--- config.mk ---
export PLATFORM = ihp-sg13g2
export DESIGN_NAME = i2c_target_flat
export DESIGN_NICKNAME = d
export VERILOG_FILES = /design/src/rtl/i2c_pkg.sv /design/src/rtl/i2c_target_if.sv /design/src/rtl/i2c_line_sync.sv /design/src/rtl/i2c_target.sv /design/src/flat_wrapper.sv
export SDC_FILE = /design/constraint.sdc
export NUM_CORES = 1
export LEC_CHECK = 0
export ABC_AREA = 1
export BUFFER_PORTS_ARGS = -buffer_cell sg13g2_buf_2
export CORE_AREA = 25 25 136 139
export CTS_CLUSTER_SIZE = 6
export DETAILED_ROUTE_END_ITERATION = 10
export DIE_AREA = 0 0 161 164
export GPL_TIMING_DRIVEN = 0
export PLACE_DENSITY = 0.44
export SYNTH_ARGS = -nofsm -noshare
export SYNTH_HDL_FRONTEND = slang
export SYNTH_SLANG_ARGS = --single-unit
--- constraint.sdc ---
create_clock -name clk -period 1.1 [get_ports clk]
set_input_delay 0 -clock clk [delete_from_list [all_inputs] [get_ports clk]]
set_output_delay 0 -clock clk [all_outputs]
set_load 0.005 [all_outputs]
--- src/rtl/i2c_pkg.sv ---
// Shared types and constants for the I2C target endpoint.
package i2c_pkg;

   typedef enum logic [2:0] {
      ST_IDLE,
      ST_ADDR,
      ST_ADDR_ACK,
      ST_RX_DATA,
      ST_RX_ACK,
      ST_TX_DATA,
      ST_TX_ACK,
      ST_WAIT_STOP
   } i2c_tgt_state_t;

   localparam logic I2C_ACK     = 1'b0;
   localparam logic I2C_NACK    = 1'b1;
   localparam logic I2C_RW_READ = 1'b1;

   // Bits per byte minus one; bit_cnt counts down from here to 0.
   localparam logic [2:0] BIT_CNT_TOP = 3'd7;

   // Every register of the target datapath, updated together each clk.
   typedef struct packed {
      logic       sda_oe;
      logic       busy;
      logic       rw;
      logic [2:0] bit_cnt;
      logic [7:0] rx_shift;
      logic [7:0] tx_shift;
      logic [7:0] rx_data;
      logic       rx_valid;
      logic       tx_req;
   } i2c_tgt_regs_t;

endpackage

--- src/rtl/i2c_target_if.sv ---
// Bus and byte-port signals of the I2C target, seen from target and host side.
interface i2c_target_if;

   logic       scl_i;
   logic       sda_i;
   logic       sda_oe;
   logic [7:0] rx_data;
   logic       rx_valid;
   logic       tx_req;
   logic [7:0] tx_data;
   logic       busy;
   logic       rw_o;

   modport slave (
      input  scl_i, sda_i, tx_data,
      output sda_oe, rx_data, rx_valid, tx_req, busy, rw_o
   );

   modport master (
      output scl_i, sda_i, tx_data,
      input  sda_oe, rx_data, rx_valid, tx_req, busy, rw_o
   );

endinterface

--- src/rtl/i2c_line_sync.sv ---
// Synchronizes raw SCL/SDA and derives SCL edges plus START/STOP conditions.
module i2c_line_sync #(
   parameter int SYNC_STAGES = 2
) (
   input  logic clk,
   input  logic resetN,
   input  logic scl_i,
   input  logic sda_i,
   output logic scl_rise,
   output logic scl_fall,
   output logic start_det,
   output logic stop_det,
   output logic sda_s
);

   logic [SYNC_STAGES-1:0] scl_sync;
   logic [SYNC_STAGES-1:0] sda_sync;
   logic                   scl_s;
   logic                   scl_p;
   logic                   sda_p;

   // Synchronizer chains plus one previous sample of each line for edge detection.
   always_ff @(posedge clk or negedge resetN) begin
      if (!resetN) begin
         // NOTE: reset to the idle bus level (high) so releasing reset never looks like an edge.
         scl_sync <= '1;
         sda_sync <= '1;
         scl_p    <= 1'b1;
         sda_p    <= 1'b1;
      end else begin
         // NOTE: non-blocking assignments so every flop samples the pre-edge value of its neighbour.
         scl_sync <= {scl_sync[SYNC_STAGES-2:0], scl_i};
         sda_sync <= {sda_sync[SYNC_STAGES-2:0], sda_i};
         scl_p    <= scl_sync[SYNC_STAGES-1];
         sda_p    <= sda_sync[SYNC_STAGES-1];
      end
   end

   assign scl_s     = scl_sync[SYNC_STAGES-1];
   assign sda_s     = sda_sync[SYNC_STAGES-1];
   assign scl_rise  =  scl_s & ~scl_p;
   assign scl_fall  = ~scl_s &  scl_p;
   // SDA moving while SCL stays high marks a bus condition, never data.
   assign start_det =  scl_s & scl_p &  sda_p & ~sda_s;
   assign stop_det  =  scl_s & scl_p & ~sda_p &  sda_s;

endmodule

--- src/rtl/i2c_target.sv ---
// I2C target endpoint: address match, write bytes out, read bytes in, open-drain SDA.
module i2c_target
   import i2c_pkg::*;
#(
   parameter logic [6:0] TARGET_ADDR = 7'h50,
   parameter int         SYNC_STAGES = 2
) (
   input  logic         clk,
   input  logic         resetN,
   i2c_target_if.slave  bus
);

   logic           scl_rise;
   logic           scl_fall;
   logic           start_det;
   logic           stop_det;
   logic           sda_s;
   logic [7:0]     byte_in;
   logic           addr_match;
   i2c_tgt_state_t state_q;
   i2c_tgt_state_t state_d;
   i2c_tgt_regs_t  q;
   i2c_tgt_regs_t  d;

   i2c_line_sync #(.SYNC_STAGES(SYNC_STAGES)) u_sync (
      .clk       (clk),
      .resetN    (resetN),
      .scl_i     (bus.scl_i),
      .sda_i     (bus.sda_i),
      .scl_rise  (scl_rise),
      .scl_fall  (scl_fall),
      .start_det (start_det),
      .stop_det  (stop_det),
      .sda_s     (sda_s)
   );

   // Byte as it will look once the bit sampled at this scl_rise is shifted in.
   assign byte_in    = {q.rx_shift[6:0], sda_s};
   assign addr_match = (byte_in[7:1] == TARGET_ADDR);

   // State register.
   always_ff @(posedge clk or negedge resetN) begin
      if (!resetN) state_q <= ST_IDLE;
      else         state_q <= state_d;
   end

   // Next-state logic; STOP beats START, and both beat any SCL edge.
   always_comb begin
      // NOTE: default first so no path leaves state_d unassigned (no latch).
      state_d = state_q;
      if (stop_det) begin
         state_d = ST_IDLE;
      end else if (start_det) begin
         state_d = ST_ADDR;
      end else begin
         case (state_q)
            ST_ADDR:
               if (scl_rise && q.bit_cnt == 3'd0)
                  state_d = addr_match ? ST_ADDR_ACK : ST_WAIT_STOP;
            // sda_oe low on a fall means the ACK is not yet driven; high means it ends.
            ST_ADDR_ACK:
               if (scl_fall && q.sda_oe)
                  state_d = (q.rw == I2C_RW_READ) ? ST_TX_DATA : ST_RX_DATA;
            ST_RX_DATA:
               if (scl_rise && q.bit_cnt == 3'd0) state_d = ST_RX_ACK;
            ST_RX_ACK:
               if (scl_fall && q.sda_oe) state_d = ST_RX_DATA;
            ST_TX_DATA:
               if (scl_fall && q.bit_cnt == 3'd0) state_d = ST_TX_ACK;
            // A NACK leaves at the rise, so any fall seen here follows an ACK.
            ST_TX_ACK:
               if (scl_rise && sda_s == I2C_NACK) state_d = ST_WAIT_STOP;
               else if (scl_fall)                 state_d = ST_TX_DATA;
            default: ;
         endcase
      end
   end

   // Datapath and output next values for the current state and bus events.
   always_comb begin
      d          = q;
      d.rx_valid = 1'b0;
      d.tx_req   = 1'b0;
      if (stop_det) begin
         d.sda_oe  = 1'b0;
         d.busy    = 1'b0;
         d.bit_cnt = BIT_CNT_TOP;
      end else if (start_det) begin
         d.sda_oe  = 1'b0;
         d.bit_cnt = BIT_CNT_TOP;
      end else begin
         case (state_q)
            ST_ADDR:
               if (scl_rise) begin
                  d.rx_shift = byte_in;
                  d.bit_cnt  = q.bit_cnt - 3'd1;
                  if (q.bit_cnt == 3'd0) begin
                     d.bit_cnt = BIT_CNT_TOP;
                     if (addr_match) begin
                        d.rw   = byte_in[0];
                        d.busy = 1'b1;
                     end
                  end
               end
            ST_ADDR_ACK, ST_RX_ACK:
               if (scl_fall) begin
                  if (!q.sda_oe) begin
                     d.sda_oe = 1'b1;
                  end else if (state_q == ST_ADDR_ACK && q.rw == I2C_RW_READ) begin
                     // Hold SDA until the first read bit is loaded one clk after tx_req.
                     d.tx_req = 1'b1;
                  end else begin
                     d.sda_oe = 1'b0;
                  end
               end
            ST_RX_DATA:
               if (scl_rise) begin
                  d.rx_shift = byte_in;
                  d.bit_cnt  = q.bit_cnt - 3'd1;
                  if (q.bit_cnt == 3'd0) begin
                     d.bit_cnt  = BIT_CNT_TOP;
                     d.rx_data  = byte_in;
                     d.rx_valid = 1'b1;
                  end
               end
            ST_TX_DATA:
               if (q.tx_req) begin
                  d.tx_shift = bus.tx_data;
                  d.sda_oe   = ~bus.tx_data[7];
               end else if (scl_fall) begin
                  if (q.bit_cnt == 3'd0) begin
                     d.sda_oe  = 1'b0;
                     d.bit_cnt = BIT_CNT_TOP;
                  end else begin
                     d.tx_shift = {q.tx_shift[6:0], 1'b0};
                     d.sda_oe   = ~q.tx_shift[6];
                     d.bit_cnt  = q.bit_cnt - 3'd1;
                  end
               end
            ST_TX_ACK:
               if (scl_rise && sda_s == I2C_NACK) begin
                  d.busy = 1'b0;
               end else if (scl_fall) begin
                  d.tx_req  = 1'b1;
                  d.bit_cnt = BIT_CNT_TOP;
               end
            ST_WAIT_STOP:
               d.sda_oe = 1'b0;
            default: ;
         endcase
      end
   end

   // Datapath register; the asynchronous reset releases SDA immediately.
   always_ff @(posedge clk or negedge resetN) begin
      if (!resetN) q <= '0;
      else         q <= d;
   end

   assign bus.sda_oe   = q.sda_oe;
   assign bus.rx_data  = q.rx_data;
   assign bus.rx_valid = q.rx_valid;
   assign bus.tx_req   = q.tx_req;
   assign bus.busy     = q.busy;
   assign bus.rw_o     = q.rw;

endmodule

--- src/flat_wrapper.sv ---
// flat-port wrapper written by rule: the top's interface ports become plain ports
module i2c_target_flat import i2c_pkg::*;
#(
   parameter logic [6:0] TARGET_ADDR = 7'h50,
   parameter int         SYNC_STAGES = 2
)
  (clk, resetN, bus_scl_i, bus_sda_i, bus_tx_data, bus_sda_oe, bus_rx_data, bus_rx_valid, bus_tx_req, bus_busy, bus_rw_o);
  i2c_target_if bus_i ();
  input  logic clk;
  input  logic resetN;
  input wire logic [$bits(bus_i.scl_i)-1:0] bus_scl_i;
  input wire logic [$bits(bus_i.sda_i)-1:0] bus_sda_i;
  input wire logic [$bits(bus_i.tx_data)-1:0] bus_tx_data;
  output wire logic [$bits(bus_i.sda_oe)-1:0] bus_sda_oe;
  output wire logic [$bits(bus_i.rx_data)-1:0] bus_rx_data;
  output wire logic [$bits(bus_i.rx_valid)-1:0] bus_rx_valid;
  output wire logic [$bits(bus_i.tx_req)-1:0] bus_tx_req;
  output wire logic [$bits(bus_i.busy)-1:0] bus_busy;
  output wire logic [$bits(bus_i.rw_o)-1:0] bus_rw_o;
  assign bus_i.scl_i = bus_scl_i;
  assign bus_i.sda_i = bus_sda_i;
  assign bus_i.tx_data = bus_tx_data;
  assign bus_sda_oe = bus_i.sda_oe;
  assign bus_rx_data = bus_i.rx_data;
  assign bus_rx_valid = bus_i.rx_valid;
  assign bus_tx_req = bus_i.tx_req;
  assign bus_busy = bus_i.busy;
  assign bus_rw_o = bus_i.rw_o;
  i2c_target #(.TARGET_ADDR(TARGET_ADDR), .SYNC_STAGES(SYNC_STAGES)) u_core (.clk(clk), .resetN(resetN), .bus(bus_i));
endmodule
--- ihp-sg13g2_excerpts/config.mk ---
# Some lines of ihp-sg13g2/config.mk
# A value set with ?= is a default, which the design's own settings replace.
export DONT_USE_CELLS += \
sg13g2_lgcp_1 \
sg13g2_sighold \
sg13g2_slgcp_1 \
sg13g2_dfrbp_2
export CORE_MARGIN ?= 17.5
export PLACE_DENSITY ?= 0.65
export MIN_ROUTING_LAYER    ?= Metal2
export MAX_ROUTING_LAYER    ?= Metal5
--- ihp-sg13g2_excerpts/tech.lef ---
# Some lines of ihp-sg13g2/lef/sg13g2_tech.lef
LAYER Metal1
  TYPE ROUTING ;
  DIRECTION HORIZONTAL ;
  PITCH 0.42 ;
  WIDTH 0.16 ;
END Metal1
LAYER Metal2
  TYPE ROUTING ;
  DIRECTION VERTICAL ;
  PITCH 0.48 ;
  WIDTH 0.20 ;
END Metal2
LAYER Metal3
  TYPE ROUTING ;
  DIRECTION HORIZONTAL ;
  PITCH 0.42 ;
  WIDTH 0.20 ;
END Metal3
LAYER Metal4
  TYPE ROUTING ;
  DIRECTION VERTICAL ;
  PITCH 0.48 ;
  WIDTH 0.20 ;
END Metal4
LAYER Metal5
  TYPE ROUTING ;
  DIRECTION HORIZONTAL ;
  PITCH 0.42 ;
  WIDTH 0.20 ;
END Metal5
# Some lines of ihp-sg13g2/lef/sg13g2_stdcell.lef
SITE CoreSite
  CLASS CORE ;
  SIZE 0.48 BY 3.78 ;
END CoreSite
--- ihp-sg13g2_excerpts/setRC.tcl ---
# Some lines of ihp-sg13g2/setRC.tcl
# Resistance in kohm and capacitance in pF, per um of wire. Final timing uses extracted values instead.
set_layer_rc -layer Metal2 -resistance 2.53519E-03 -capacitance 1.69121E-04
set_layer_rc -layer Metal3 -resistance 1.54329E-03 -capacitance 1.82832E-04
set_layer_rc -layer Metal4 -resistance 6.31424E-04 -capacitance 1.66454E-04
set_layer_rc -layer Metal5 -resistance 6.84051E-04 -capacitance 8.57431E-05
set_wire_rc -signal -resistance 2.07259E-03 -capacitance 1.73072E-04
set_wire_rc -clock -resistance 2.48603E-03 -capacitance 1.44812E-04
--- ihp-sg13g2_excerpts/cells.lib ---
/* Parts of the Liberty data used for synthesis and timing (excerpt, values as in the source). It
   holds, for a selection of cell families, the type with the most total area after synthesis of run
   1. It also covers part of the worst setup path after layout of run 1. Some of that path's arcs
   have their delay table, with only the index points near the path's slews and loads. Further
   tables are examples, with their first few index points only. Everything else is left out. */
/* ihp-sg13g2/lib/sg13g2_stdcell_typ_1p20V_25C.lib */
library (sg13g2_stdcell_typ_1p20V_25C) {
  delay_model : table_lookup;
  capacitive_load_unit (1,pf);
  leakage_power_unit : "1pW";
  time_unit : "1ns";
  voltage_unit : "1V";
  nom_temperature : 25;
  nom_voltage : 1.2;
  operating_conditions (sg13g2_stdcell_typ_1p20V_25C) {
    process : 1;
    temperature : 25;
    voltage : 1.2;
  }
  lu_table_template (TIMING_DELAY_7x7ds1) {
    variable_1 : input_net_transition;
    variable_2 : total_output_net_capacitance;
  }
  power_lut_template (passive_POWER_7x1ds1) {
    variable_1 : input_transition_time;
  }
  cell (sg13g2_buf_2) {
    area : 9.072;
    pin (X) {
      direction : "output";
      function : "A";
      timing () {
        related_pin : "A";
        timing_sense : positive_unate;
        timing_type : combinational;
        cell_fall (TIMING_DELAY_7x7ds1) {
          index_1 ("0.0186, 0.0966");
          index_2 ("0.001, 0.0468");
          values ( \
            "0.0610477, 0.122568", \
            "0.0973287, 0.160149" \
          );
        }
      }
    }
    pin (A) {
      direction : "input";
      capacitance : 0.00261926;
      rise_capacitance : 0.002663;
      fall_capacitance : 0.00257552;
    }
  }
  cell (sg13g2_dfrbpq_1) {
    area : 48.9888;
    cell_leakage_power : 510.516;
    pin (Q) {
      direction : "output";
      function : "IQ";
    }
    pin (CLK) {
      direction : "input";
      capacitance : 0.00276968;
      rise_capacitance : 0.00296935;
      fall_capacitance : 0.00253673;
      internal_power () {
        rise_power (passive_POWER_7x1ds1) {
          index_1 ("0.0186, 0.0966");
          values ( \
            "0.0110468, 0.0106605" \
          );
        }
      }
    }
    pin (D) {
      direction : "input";
      capacitance : 0.00141962;
      rise_capacitance : 0.00140953;
      fall_capacitance : 0.00142972;
    }
    pin (RESET_B) {
      direction : "input";
      capacitance : 0.00508666;
      rise_capacitance : 0.00509659;
      fall_capacitance : 0.00507838;
    }
    ff (IQ,IQN) {
      clear : "RESET_B'";
      clocked_on : "CLK";
      next_state : "D";
    }
  }
  cell (sg13g2_dfrbpq_2) {
    area : 50.8032;
    pin (Q) {
      direction : "output";
      function : "IQ";
      timing () {
        related_pin : "CLK";
        timing_sense : non_unate;
        timing_type : rising_edge;
        cell_rise (TIMING_DELAY_7x7ds1) {
          index_1 ("0.0186, 0.0966");
          index_2 ("0.001, 0.0468");
          values ( \
            "0.167479, 0.239245", \
            "0.205028, 0.276785" \
          );
        }
      }
    }
    pin (CLK) {
      direction : "input";
      capacitance : 0.00277906;
      rise_capacitance : 0.00297907;
      fall_capacitance : 0.00254571;
    }
    pin (D) {
      direction : "input";
      capacitance : 0.00142328;
      rise_capacitance : 0.00141333;
      fall_capacitance : 0.00143324;
    }
    pin (RESET_B) {
      direction : "input";
      capacitance : 0.00513072;
      rise_capacitance : 0.00514108;
      fall_capacitance : 0.00512209;
    }
    ff (IQ,IQN) {
      clear : "RESET_B'";
      clocked_on : "CLK";
      next_state : "D";
    }
  }
  cell (sg13g2_inv_1) {
    area : 5.4432;
    cell_leakage_power : 63.0032;
    pin (Y) {
      direction : "output";
      function : "!(A)";
    }
    pin (A) {
      direction : "input";
      capacitance : 0.00286745;
      rise_capacitance : 0.0029192;
      fall_capacitance : 0.00281571;
    }
  }
  cell (sg13g2_nand2_1) {
    area : 7.2576;
    cell_leakage_power : 81.2456;
    pin (Y) {
      direction : "output";
      function : "!(A*B)";
    }
    pin (A) {
      direction : "input";
      capacitance : 0.00288593;
      rise_capacitance : 0.00292764;
      fall_capacitance : 0.00284422;
    }
    pin (B) {
      direction : "input";
      capacitance : 0.00297812;
      rise_capacitance : 0.00309603;
      fall_capacitance : 0.0028602;
    }
  }
  cell (sg13g2_nand2_2) {
    area : 10.8864;
    pin (Y) {
      direction : "output";
      function : "!(A*B)";
      timing () {
        related_pin : "B";
        timing_sense : negative_unate;
        timing_type : combinational;
        cell_fall (TIMING_DELAY_7x7ds1) {
          index_1 ("0.0966, 0.174, 0.3294");
          index_2 ("0.001, 0.0468");
          values ( \
            "0.0573555, 0.170153", \
            "0.0707263, 0.201703", \
            "0.0874377, 0.253501" \
          );
        }
      }
    }
    pin (A) {
      direction : "input";
      capacitance : 0.00559162;
      rise_capacitance : 0.00568422;
      fall_capacitance : 0.00549903;
    }
    pin (B) {
      direction : "input";
      capacitance : 0.00571313;
      rise_capacitance : 0.00595231;
      fall_capacitance : 0.00547395;
    }
  }
  cell (sg13g2_nor2_2) {
    area : 10.8864;
    cell_leakage_power : 165.861;
    pin (Y) {
      direction : "output";
      function : "!(A+B)";
    }
    pin (A) {
      direction : "input";
      capacitance : 0.00580332;
      rise_capacitance : 0.0057576;
      fall_capacitance : 0.00584904;
    }
    pin (B) {
      direction : "input";
      capacitance : 0.00560432;
      rise_capacitance : 0.00575112;
      fall_capacitance : 0.00545751;
    }
  }
  cell (sg13g2_nor2b_2) {
    area : 12.7008;
    pin (Y) {
      direction : "output";
      function : "!(A+!B_N)";
      timing () {
        related_pin : "B_N";
        timing_sense : positive_unate;
        timing_type : combinational;
        cell_fall (TIMING_DELAY_7x7ds1) {
          index_1 ("0.0186, 0.0966, 0.174");
          index_2 ("0.001, 0.0468, 0.078");
          values ( \
            "0.0700496, 0.129777, 0.165906", \
            "0.10684, 0.167617, 0.203814", \
            "0.131482, 0.193655, 0.229943" \
          );
        }
      }
    }
    pin (A) {
      direction : "input";
      capacitance : 0.00567165;
      rise_capacitance : 0.00582798;
      fall_capacitance : 0.00551533;
    }
    pin (B_N) {
      direction : "input";
      capacitance : 0.00268047;
      rise_capacitance : 0.00272502;
      fall_capacitance : 0.00263592;
    }
  }
  cell (sg13g2_o21ai_1) {
    area : 9.072;
    cell_leakage_power : 126.64;
    pin (Y) {
      direction : "output";
      function : "!((A1+A2)*B1)";
    }
    pin (A1) {
      direction : "input";
      capacitance : 0.00337155;
      rise_capacitance : 0.00346418;
      fall_capacitance : 0.00327892;
    }
    pin (A2) {
      direction : "input";
      capacitance : 0.0033406;
      rise_capacitance : 0.00352754;
      fall_capacitance : 0.00315366;
    }
    pin (B1) {
      direction : "input";
      capacitance : 0.00320963;
      rise_capacitance : 0.00329962;
      fall_capacitance : 0.00311964;
    }
  }
}
# The excerpt's cells in the synthesized netlist of run 1
synth_cells_by_type:
  columns: ["cell_type", "count", "area_um2"]
  rows:
  - ["dfrbpq_1", 39, 1910.6]
  - ["nand2_1", 55, 399.2]
  - ["o21ai_1", 27, 244.9]
  - ["inv_1", 31, 168.7]
  - ["nor2_2", 11, 119.8]
  - ["nand2_2", 4, 43.5]
  - ["nor2b_2", 1, 12.7]
  - ["other types (18)", 74, 696.7]
  - ["all cells", 242, 3596.1]

# Cell delays on the worst setup path of the routed design of run 1
# With extracted wires. A load is pins plus wire; the timer also models wire resistance, so a delay can differ from the table's value at that load.
layout_path_start:
  path_kind: "reg2reg"
  launch_clk_at_ns: 0.2245
layout_path_arcs:
  columns: ["cell_type", "arc", "edge_in_out", "wire_delay_in_ns", "input_slew_ns", "output_load_pF", "cell_delay_ns", "t_out_ns"]
  rows:
  - ["dfrbpq_2", "CLK->Q", "rise->rise", 0.0000, 0.0405, 0.0374, 0.2344, 0.4590]
  - ["inv_4", "A->Y", "rise->fall", 0.0009, 0.0862, 0.0229, 0.0491, 0.5090]
  - ["nor2b_2", "B_N->Y", "fall->fall", 0.0002, 0.0338, 0.0142, 0.0945, 0.6037]
  - ["buf_2", "A->X", "fall->fall", 0.0001, 0.0386, 0.0124, 0.0857, 0.6894]
  - ["nor2_1", "A->Y", "fall->rise", 0.0001, 0.0316, 0.0102, 0.1002, 0.7898]
  - ["nand2_2", "A->Y", "rise->fall", 0.0000, 0.1027, 0.0043, 0.0583, 0.8481]
  - ["o21ai_1", "B1->Y", "fall->rise", 0.0000, 0.0403, 0.0083, 0.0599, 0.9081]
  - ["nand2_2", "B->Y", "rise->fall", 0.0001, 0.1161, 0.0208, 0.1112, 1.0194]
  - ["nand2_2", "B->Y", "fall->rise", 0.0002, 0.0837, 0.0190, 0.0767, 1.0963]
  - ["nand2_1", "A->Y", "rise->fall", 0.0001, 0.0687, 0.0032, 0.0552, 1.1515]
  - ["nand2_1", "B->Y", "fall->rise", 0.0000, 0.0397, 0.0018, 0.0359, 1.1874]
layout_path_end:
  t_arrival_ns: 1.1874
  required_ns: 1.2154
  slack_ns: 0.0279

==> results by group, run 1 <==
Status
  • Status: finished, final reports clean

Die
  • Top-level I/O count: 25
  • DIE WIDTH: approximately 160 um
  • Die Y: around 160 um
  • N_taps: 0
  • Core area: ~0.012 mm2
  • FP Rows: 29
  • Initial Util: 29.72%
  • Die area: between 0.02 and 0.03 mm2

Timing
  • RSZ-0062 raised after global routing: true
  • Slew Limit Fails: 0
  • Minimum clock period: 1.072 ns
  • Fin Clk Skew: 0.005483 ns
  • Worst hold margin: about 0.019 ns
  • Final-report setup violation count: 0
  • Slew HR: a little under 90%
  • Pins over their fanout limit: 0
  • Final Hold Fails: 0
  • Setup TNS: 0 ns
  • Slew @ Worst Pin: around 0.26 ns
  • Fin crit share: between 90% and 100%
  • Fmax: roughly 930 MHz

Power and ir drop
  • Seq pwr share: 56.2%
  • Power consumption: roughly 5000 uW
  • Clock power frac: 12.5%
  • Leakage dissipation: 0.4948 uW
  • Max VDD drop: slightly above 8 mV
  • NetSw: 1382 uW
  • Switching Fraction: 27.52%
  • Internal: between 3000 and 4000 uW
  • Gate power share: between 30% and 40%
  • Pwr Density: 1135 mW/mm2

Yosys
  • Mapped cell area: 0.003596 mm2
  • Register area share after synthesis: a little over half
  • Mapped Avg Cell Area: 14.86 um2
  • Syn Inst Count: 242
  • Post-Syn Nets: 254
  • Synthesis Warnings: 1
  • Synth Register Bits: 39
  • Cell variety after synth: 25

Final layout
  • Most frequent cells in the layout: nand2_1 (40), buf_1 (37), dfrbpq_1 (34), buf_2 (30), inv_1 (28)
  • Layout cell share with drive strength beyond 1: between 20% and 30%
  • Commonest non-fill, non-tap cell in the layout: nand2_1
  • Diode count: 0
  • Area delta synth->final: 23.11%
  • Fin area: approximately 0.0044 mm2
  • Fin cells: approximately 320
  • Final Net Count: around 330

Place
  • Number of port buffers: 24
  • HPWL Detailed: 4934 um
  • Placed cell count: approximately 280
  • Post-place instance area: 0.003886 mm2
  • GP Congestion: about 0.45

Critical path
  • Worst Setup End Kind: register
  • Critical Path End: u_core.q[26]
  • R2R setup slack: about 0.028 ns
  • Critical Path Start: u_core.state_q[1]
  • CP arrival: roughly 1.2 ns
  • Crit start category: register
  • Reg2Reg Depth: 10
  • Crit-path max FO: 5
  • CP required: about 1.2 ns
  • CP Class: reg -> reg
  • FF-to-FF End: u_core.q[26]
  • Worst R2R Start: u_core.state_q[1]

Global route
  • GR Util All Layers: 3.646%
  • GRT Residual Overflow: 0
  • First-pass GRT wire length: roughly 11000 um
  • Pin count of the biggest net entering global routing: 9
  • Initial antenna violation count: 0
  • Vias in the first global route: approximately 1800

Clocking
  • Clk root buf: buf_4
  • CTS Buf Count: 9
  • Clock latency on the worst-skew pair: approximately 0.23 ns
  • Clock slew at reported path FFs: approximately 0.04 ns
  • Sink Count: 39
  • H-tree Lvls: 3
  • Clock Path Buffers: 2
  • CTS tree: built

Job
  • Max cap viols: 0

Routing
  • WL Metal2: roughly 3700 um
  • Final antenna-violating net count: 0
  • Final WL: approximately 6800 um
  • WL per Instance: 21.47 um
  • Vias/cell: roughly 5.3
  • Routed wl Metal4: 85 um
  • DRC Markers: 0
  • Via count: around 1700
  • Router iterations before antenna repair: 4
  • Initial DRC Count: 48
  • WL Metal3: ~3000 um

Worst hold path
  • Worst hold path class: in -> reg
  • Hold Startpoint: bus_tx_data[1]
worst max-delay path, cell delays in order, from the launching register on:
cell	delay (ns)
dfrbpq_2	0.23
inv_4	0.05
nor2b_2	0.09
buf_2	0.09
nor2_1	0.10
nand2_2	0.06
o21ai_1	0.06
nand2_2	0.11
nand2_2	0.08
nand2_1	0.06
nand2_1	0.04
power by group through the flow:
stage / clock [uW] / combinational (uW) / sequential (uW)
2_1_floorplan: 0 / 987 / 2770
3_3_place_gp: 0 / 1320 / 2840
3_5_place_dp: 0 / 1330 / 2840
4_1_cts: 652 / 1400 / 2820
5_1_grt: 713 / 1800 / 2870
6_report: 627 / 1580 / 2820
synth_stat cells:
library cell  instances  area, um2
nand2_2               4      43.55
nor2b_1               1      9.072
buf_4                 1      14.52
nand3b_1              2      25.40
mux2_1                2      36.29
and2_1                1      9.072
buf_8                 1      23.59
inv_1                31      168.7
inv_4                 1      10.89
nor2_2               11      119.8
nand4_1               1      10.89
nor2_1               16      116.1
a21oi_1              10      90.72
xor2_1                1      14.52
nor2b_2               1      12.70
nand2_1              55      399.2
nand2b_1              2      18.14
nand3_1              16      145.2
nor3_1                3      27.22
o21ai_1              27      244.9
buf_1                10      72.58
xnor2_1               1      14.52
dfrbpq_1             39       1911
inv_2                 2      14.52
a21oi_2               3      43.55
metal layers:
metal / global-route usage (%) / share of wire [%]
Metal5: 0 / 0
Metal3: 5.946 / 44
Metal2: 9.004 / 54
Metal4: 0 / 1.3
registers in the layout, summed over array words and instances (netlist names):
signal                  flops
u_core.u_sync.scl_sync      2
u_core.byte_in              7
u_core.u_sync.sda_p         1
u_core.u_sync.scl_p         1
u_core.q                   10
u_core.bus.rx_data          8
u_core.bus.sda_oe           1
u_core.state_q              3
u_core.u_sync.sda_sync      2
u_core.bus.rx_valid         1
u_core.bus.rw_o             1
u_core.bus.busy             1
u_core.bus.tx_req           1
kinds of logic (layout without fill, tap and decap cells):
| logic type | after synthesis | count (layout) | share of synthesized area, % |
|---|---|---|---|
| AOI/OAI and AO/OA | 40 | 40 | 10.54 |
| xor gates and xnor gates | 2 | 2 | 0.8073 |
| buffers and inverters | 46 | 119 | 8.476 |
| DFF | 39 | 39 | 53.13 |
| muxes | 2 | 2 | 1.009 |
| and+or+nand+nor | 113 | 113 | 26.03 |
area by class of cell:
| type | count | area, um2 |
|---|---|---|
| multi-input cells | 157 | 1444 |
| clock buffers | 9 | 130.6 |
| inverters | 34 | 205.0 |
| fillers | 818 | 7675 |
| clock inverters | 1 | 5.443 |
| flip-flops and latches | 39 | 1920 |
| repair buffers | 64 | 626.0 |
| plain buffers | 11 | 96.16 |
worst min path at each step:
| stage | slack (ns) | depth (start not counted) | end |
|---|---|---|---|
| after CTS | 0.006 | 5 | u_core.q[14] |
| after global routing | 0.01 | 3 | u_core.q[11] |
| after detailed placement | 0.11 | 2 | u_core.u_sync.sda_sync[0] |
| final | 0.02 | 3 | u_core.q[11] |
| after floorplan | 0.05 | 1 | u_core.u_sync.scl_sync[0] |
| after global placement | 0.11 | 2 | u_core.u_sync.scl_sync[0] |
stage by stage:
stage | setup slack [ns] | util (%)
2_1_floorplan | 0.1229 | -
3_3_place_gp | -0.09045 | 31.51
3_5_place_dp | -0.3395 | 32.11
4_1_cts | 0.01024 | 34.98
5_1_grt | -0.06349 | 36.58
6_report | 0.02794 | 36.58
timing repair:
action                                  CTS  global route
endpoints found under the hold margin     4             0
setup buffers                            13            14
resized for setup                        15            26
hold buffers                              4             0
pin swaps                                 6            14
endpoints found under the setup margin   18            26
(Power assumes the default switching activity.)
==> run 2: changes to the inputs <==
--- a/config.mk
+++ b/config.mk
@@ -13,6 +13,7 @@
 export DIE_AREA = 0 0 161 164
 export GPL_TIMING_DRIVEN = 0
 export PLACE_DENSITY = 0.44
+export REMOVE_ABC_BUFFERS = 1
 export SYNTH_ARGS = -nofsm -noshare
 export SYNTH_HDL_FRONTEND = slang
 export SYNTH_SLANG_ARGS = --single-unit
==> results by group, run 2 (synthesis gave the netlist of run 1 again) <==
Status
  • Status: finished, final reports clean

Global route
  • Pin count of the biggest net entering global routing: 9
  • GR Util All Layers: between 3 and 4%
  • Initial antenna violation count: 0
  • Vias in the first global route: between 1500 and 2000
  • GRT Residual Overflow: 0
  • First-pass GRT wire length: 10350 um

Clocking
  • Clock slew at reported path FFs: around 0.040 ns
  • Clk root buf: buf_4
  • CTS tree: built
  • CTS Buf Count: 9
  • Clock latency on the worst-skew pair: 0.23 ns
  • Sink Count: 39
  • H-tree Lvls: 3
  • Clock Path Buffers: 2

Timing
  • Slew @ Worst Pin: approximately 0.24 ns
  • Slew HR: ~90%
  • Final-report setup violation count: 0
  • Worst hold margin: 0.01769 ns
  • Slew Limit Fails: 0
  • Fin crit share: a little over nine tenths
  • Final Hold Fails: 0
  • RSZ-0062 raised after global routing: true
  • Fin Clk Skew: about 0.0054 ns
  • Minimum clock period: approximately 1.1 ns
  • Fmax: between 900 and 1000 MHz
  • Pins over their fanout limit: 0
  • Final worst slack: approximately 0.036 ns

Routing
  • WL Metal3: between 2000 and 3000 um
  • WL Metal2: 3754 um
  • Initial DRC Count: approximately 110
  • Vias/cell: about 5.4
  • Routed wl Metal4: between 90 and 100 um
  • WL per Instance: 21.80 um
  • Final antenna-violating net count: 0
  • Final WL: around 6700 um
  • Via count: ~1700
  • Router iterations before antenna repair: 4
  • DRC Markers: 0

Critical path
  • Crit-path max FO: 7
  • Slowest cell on crit path: dfrbpq_2
  • Critical path buffers and inverters: 4
  • Crit start category: register
  • CP arrival: ~1.2 ns
  • Max stage delay on crit path: 0.22 ns
  • Cell repeated most along the worst path: nor2_2
  • CP Class: reg -> reg
  • CP required: between 1 and 1.5 ns
  • Worst Setup End Kind: register
  • Crit path cell chain: inv_4 -> nor2_2 -> inv_2 -> nor2_2 -> nand2_2 -> nor2_2 -> buf_8 -> buf_2 -> nor2_2 -> a21oi_2
  • Largest delay share family, worst path: simple AND/OR/NAND/NOR gates

Worst hold path
  • Worst hold path class: in -> reg

Die
  • Top-level I/O count: 25
  • FP Rows: 29
  • N_taps: 0
  • Initial Util: 29.72%
  • Core area: approximately 0.012 mm2
  • Die Y: between 150 and 200 um
  • DIE WIDTH: 161 um
  • Die area: ~0.026 mm2

Final layout
  • Diode count: 0
  • Most frequent cells in the layout: nand2_1 (44), buf_1 (32), dfrbpq_1 (31), inv_1 (30), buf_2 (29)
  • Final Net Count: approximately 320
  • Layout cell share with drive strength beyond 1: about 28%
  • Max reg flops: 10
  • Register bank with the most flops: u_core.q
  • Area delta synth->final: 20.59%
  • Layout fillers: 822
  • FF+latch area: 0.001925 mm2
  • Commonest non-fill, non-tap cell in the layout: nand2_1
  • Area occupied by multi-input gates: 0.001428 mm2

Power and ir drop
  • Leakage dissipation: 0.4998 uW
  • Pwr Density: ~1100 mW/mm2
  • Power consumption: approximately 5000 uW
  • Max VDD drop: 8.005 mV

Place
  • Number of port buffers: 24
  • GP Congestion: between 0.4 and 0.5
  • Dpl ws: -0.4618 ns
  • HPWL Detailed: between 4000 and 5000 um

Job
  • Max cap viols: 0
## run 2: changes by cell type in the layout (fill, tap and decap cells not counted), sizes merged
| cell | previous run | this run |
|---|---|---|
| buf | 80 | 74 |
## run 2: metal layers
layer / GRT usage [%] / vias to the layer above / share of wire, %
Metal1: - / 930 / -
Metal2: 8.830 / 713 / 56
Metal3: 5.709 / 14 / 43
Metal4: 0.1567 / 0 / 1.5
Metal5: 0 / - / 0
## run 2: repair_timing
| action | in CTS | in global routing |
|---|---|---|
| setup buffers | 6 | 24 |
| endpoints found under the setup margin | 27 | 28 |
| hold buffers | 4 | 0 |
| hold endpoints to repair | 4 | 0 |
| gates resized for setup | 12 | 24 |
| pin swaps | 3 | 15 |
## run 2: layout make-up
cell class | count | area share [%]
clock buffers | 9 | 3.013
flip-flops and latches | 39 | 44.39
clock inverters | 1 | 0.1255
multi-input cells | 157 | 32.93
repair buffers | 69 | 14.90
inverters | 34 | 4.644
## run 2: power by group
| group | total (uW) | switching, uW | internal (uW) |
|---|---|---|---|
| Sequential | 2830 | 221 | 2610 |
| Combinational | 1510 | 818 | 697 |
| Clock | 623 | 321 | 302 |
| Total | 4970 | 1360 | 3610 |
## run 2: tightest hold or removal path, delay by kind of cell
kind            cells  cell delay (ns)
simple gates        2             0.07
compound gates      2             0.08
buf+inv             1             0.06
## run 2: per-stage QoR
step / TNS [ns] / instance area [um2] / cells / utilization [%]
finish: 0 / 4336 / 309 / 35.83
CTS: 0 / 4082 / 285 / 33.73
global route: -0.3731 / 4336 / 309 / 35.83
detailed placement: -4.494 / 3805 / 268 / 31.44
global placement: -4.678 / 3703 / 254 / 30.60
floorplan: -0.4914 / 3485 / 230 / -
## run 2: path summary, 6_finish.rpt
check | to | depth (start not counted) | startpoint | slack (ns)
min reg2reg | u_core.u_sync.scl_sync[1] | 0 | u_core.u_sync.scl_sync[0] | 0.20
min in group asynchronous | u_core.state_q[1] | 2 | resetN | 0.08
max reg2reg | u_core.bus.rx_data[6] | 10 | u_core.state_q[0] | 0.04
max in group asynchronous | u_core.bus.rx_data[1] | 4 | resetN | 0.49
max | u_core.bus.rx_data[6] | 10 | u_core.state_q[0] | 0.04
min | u_core.q[13] | 5 | bus_tx_data[3] | 0.02
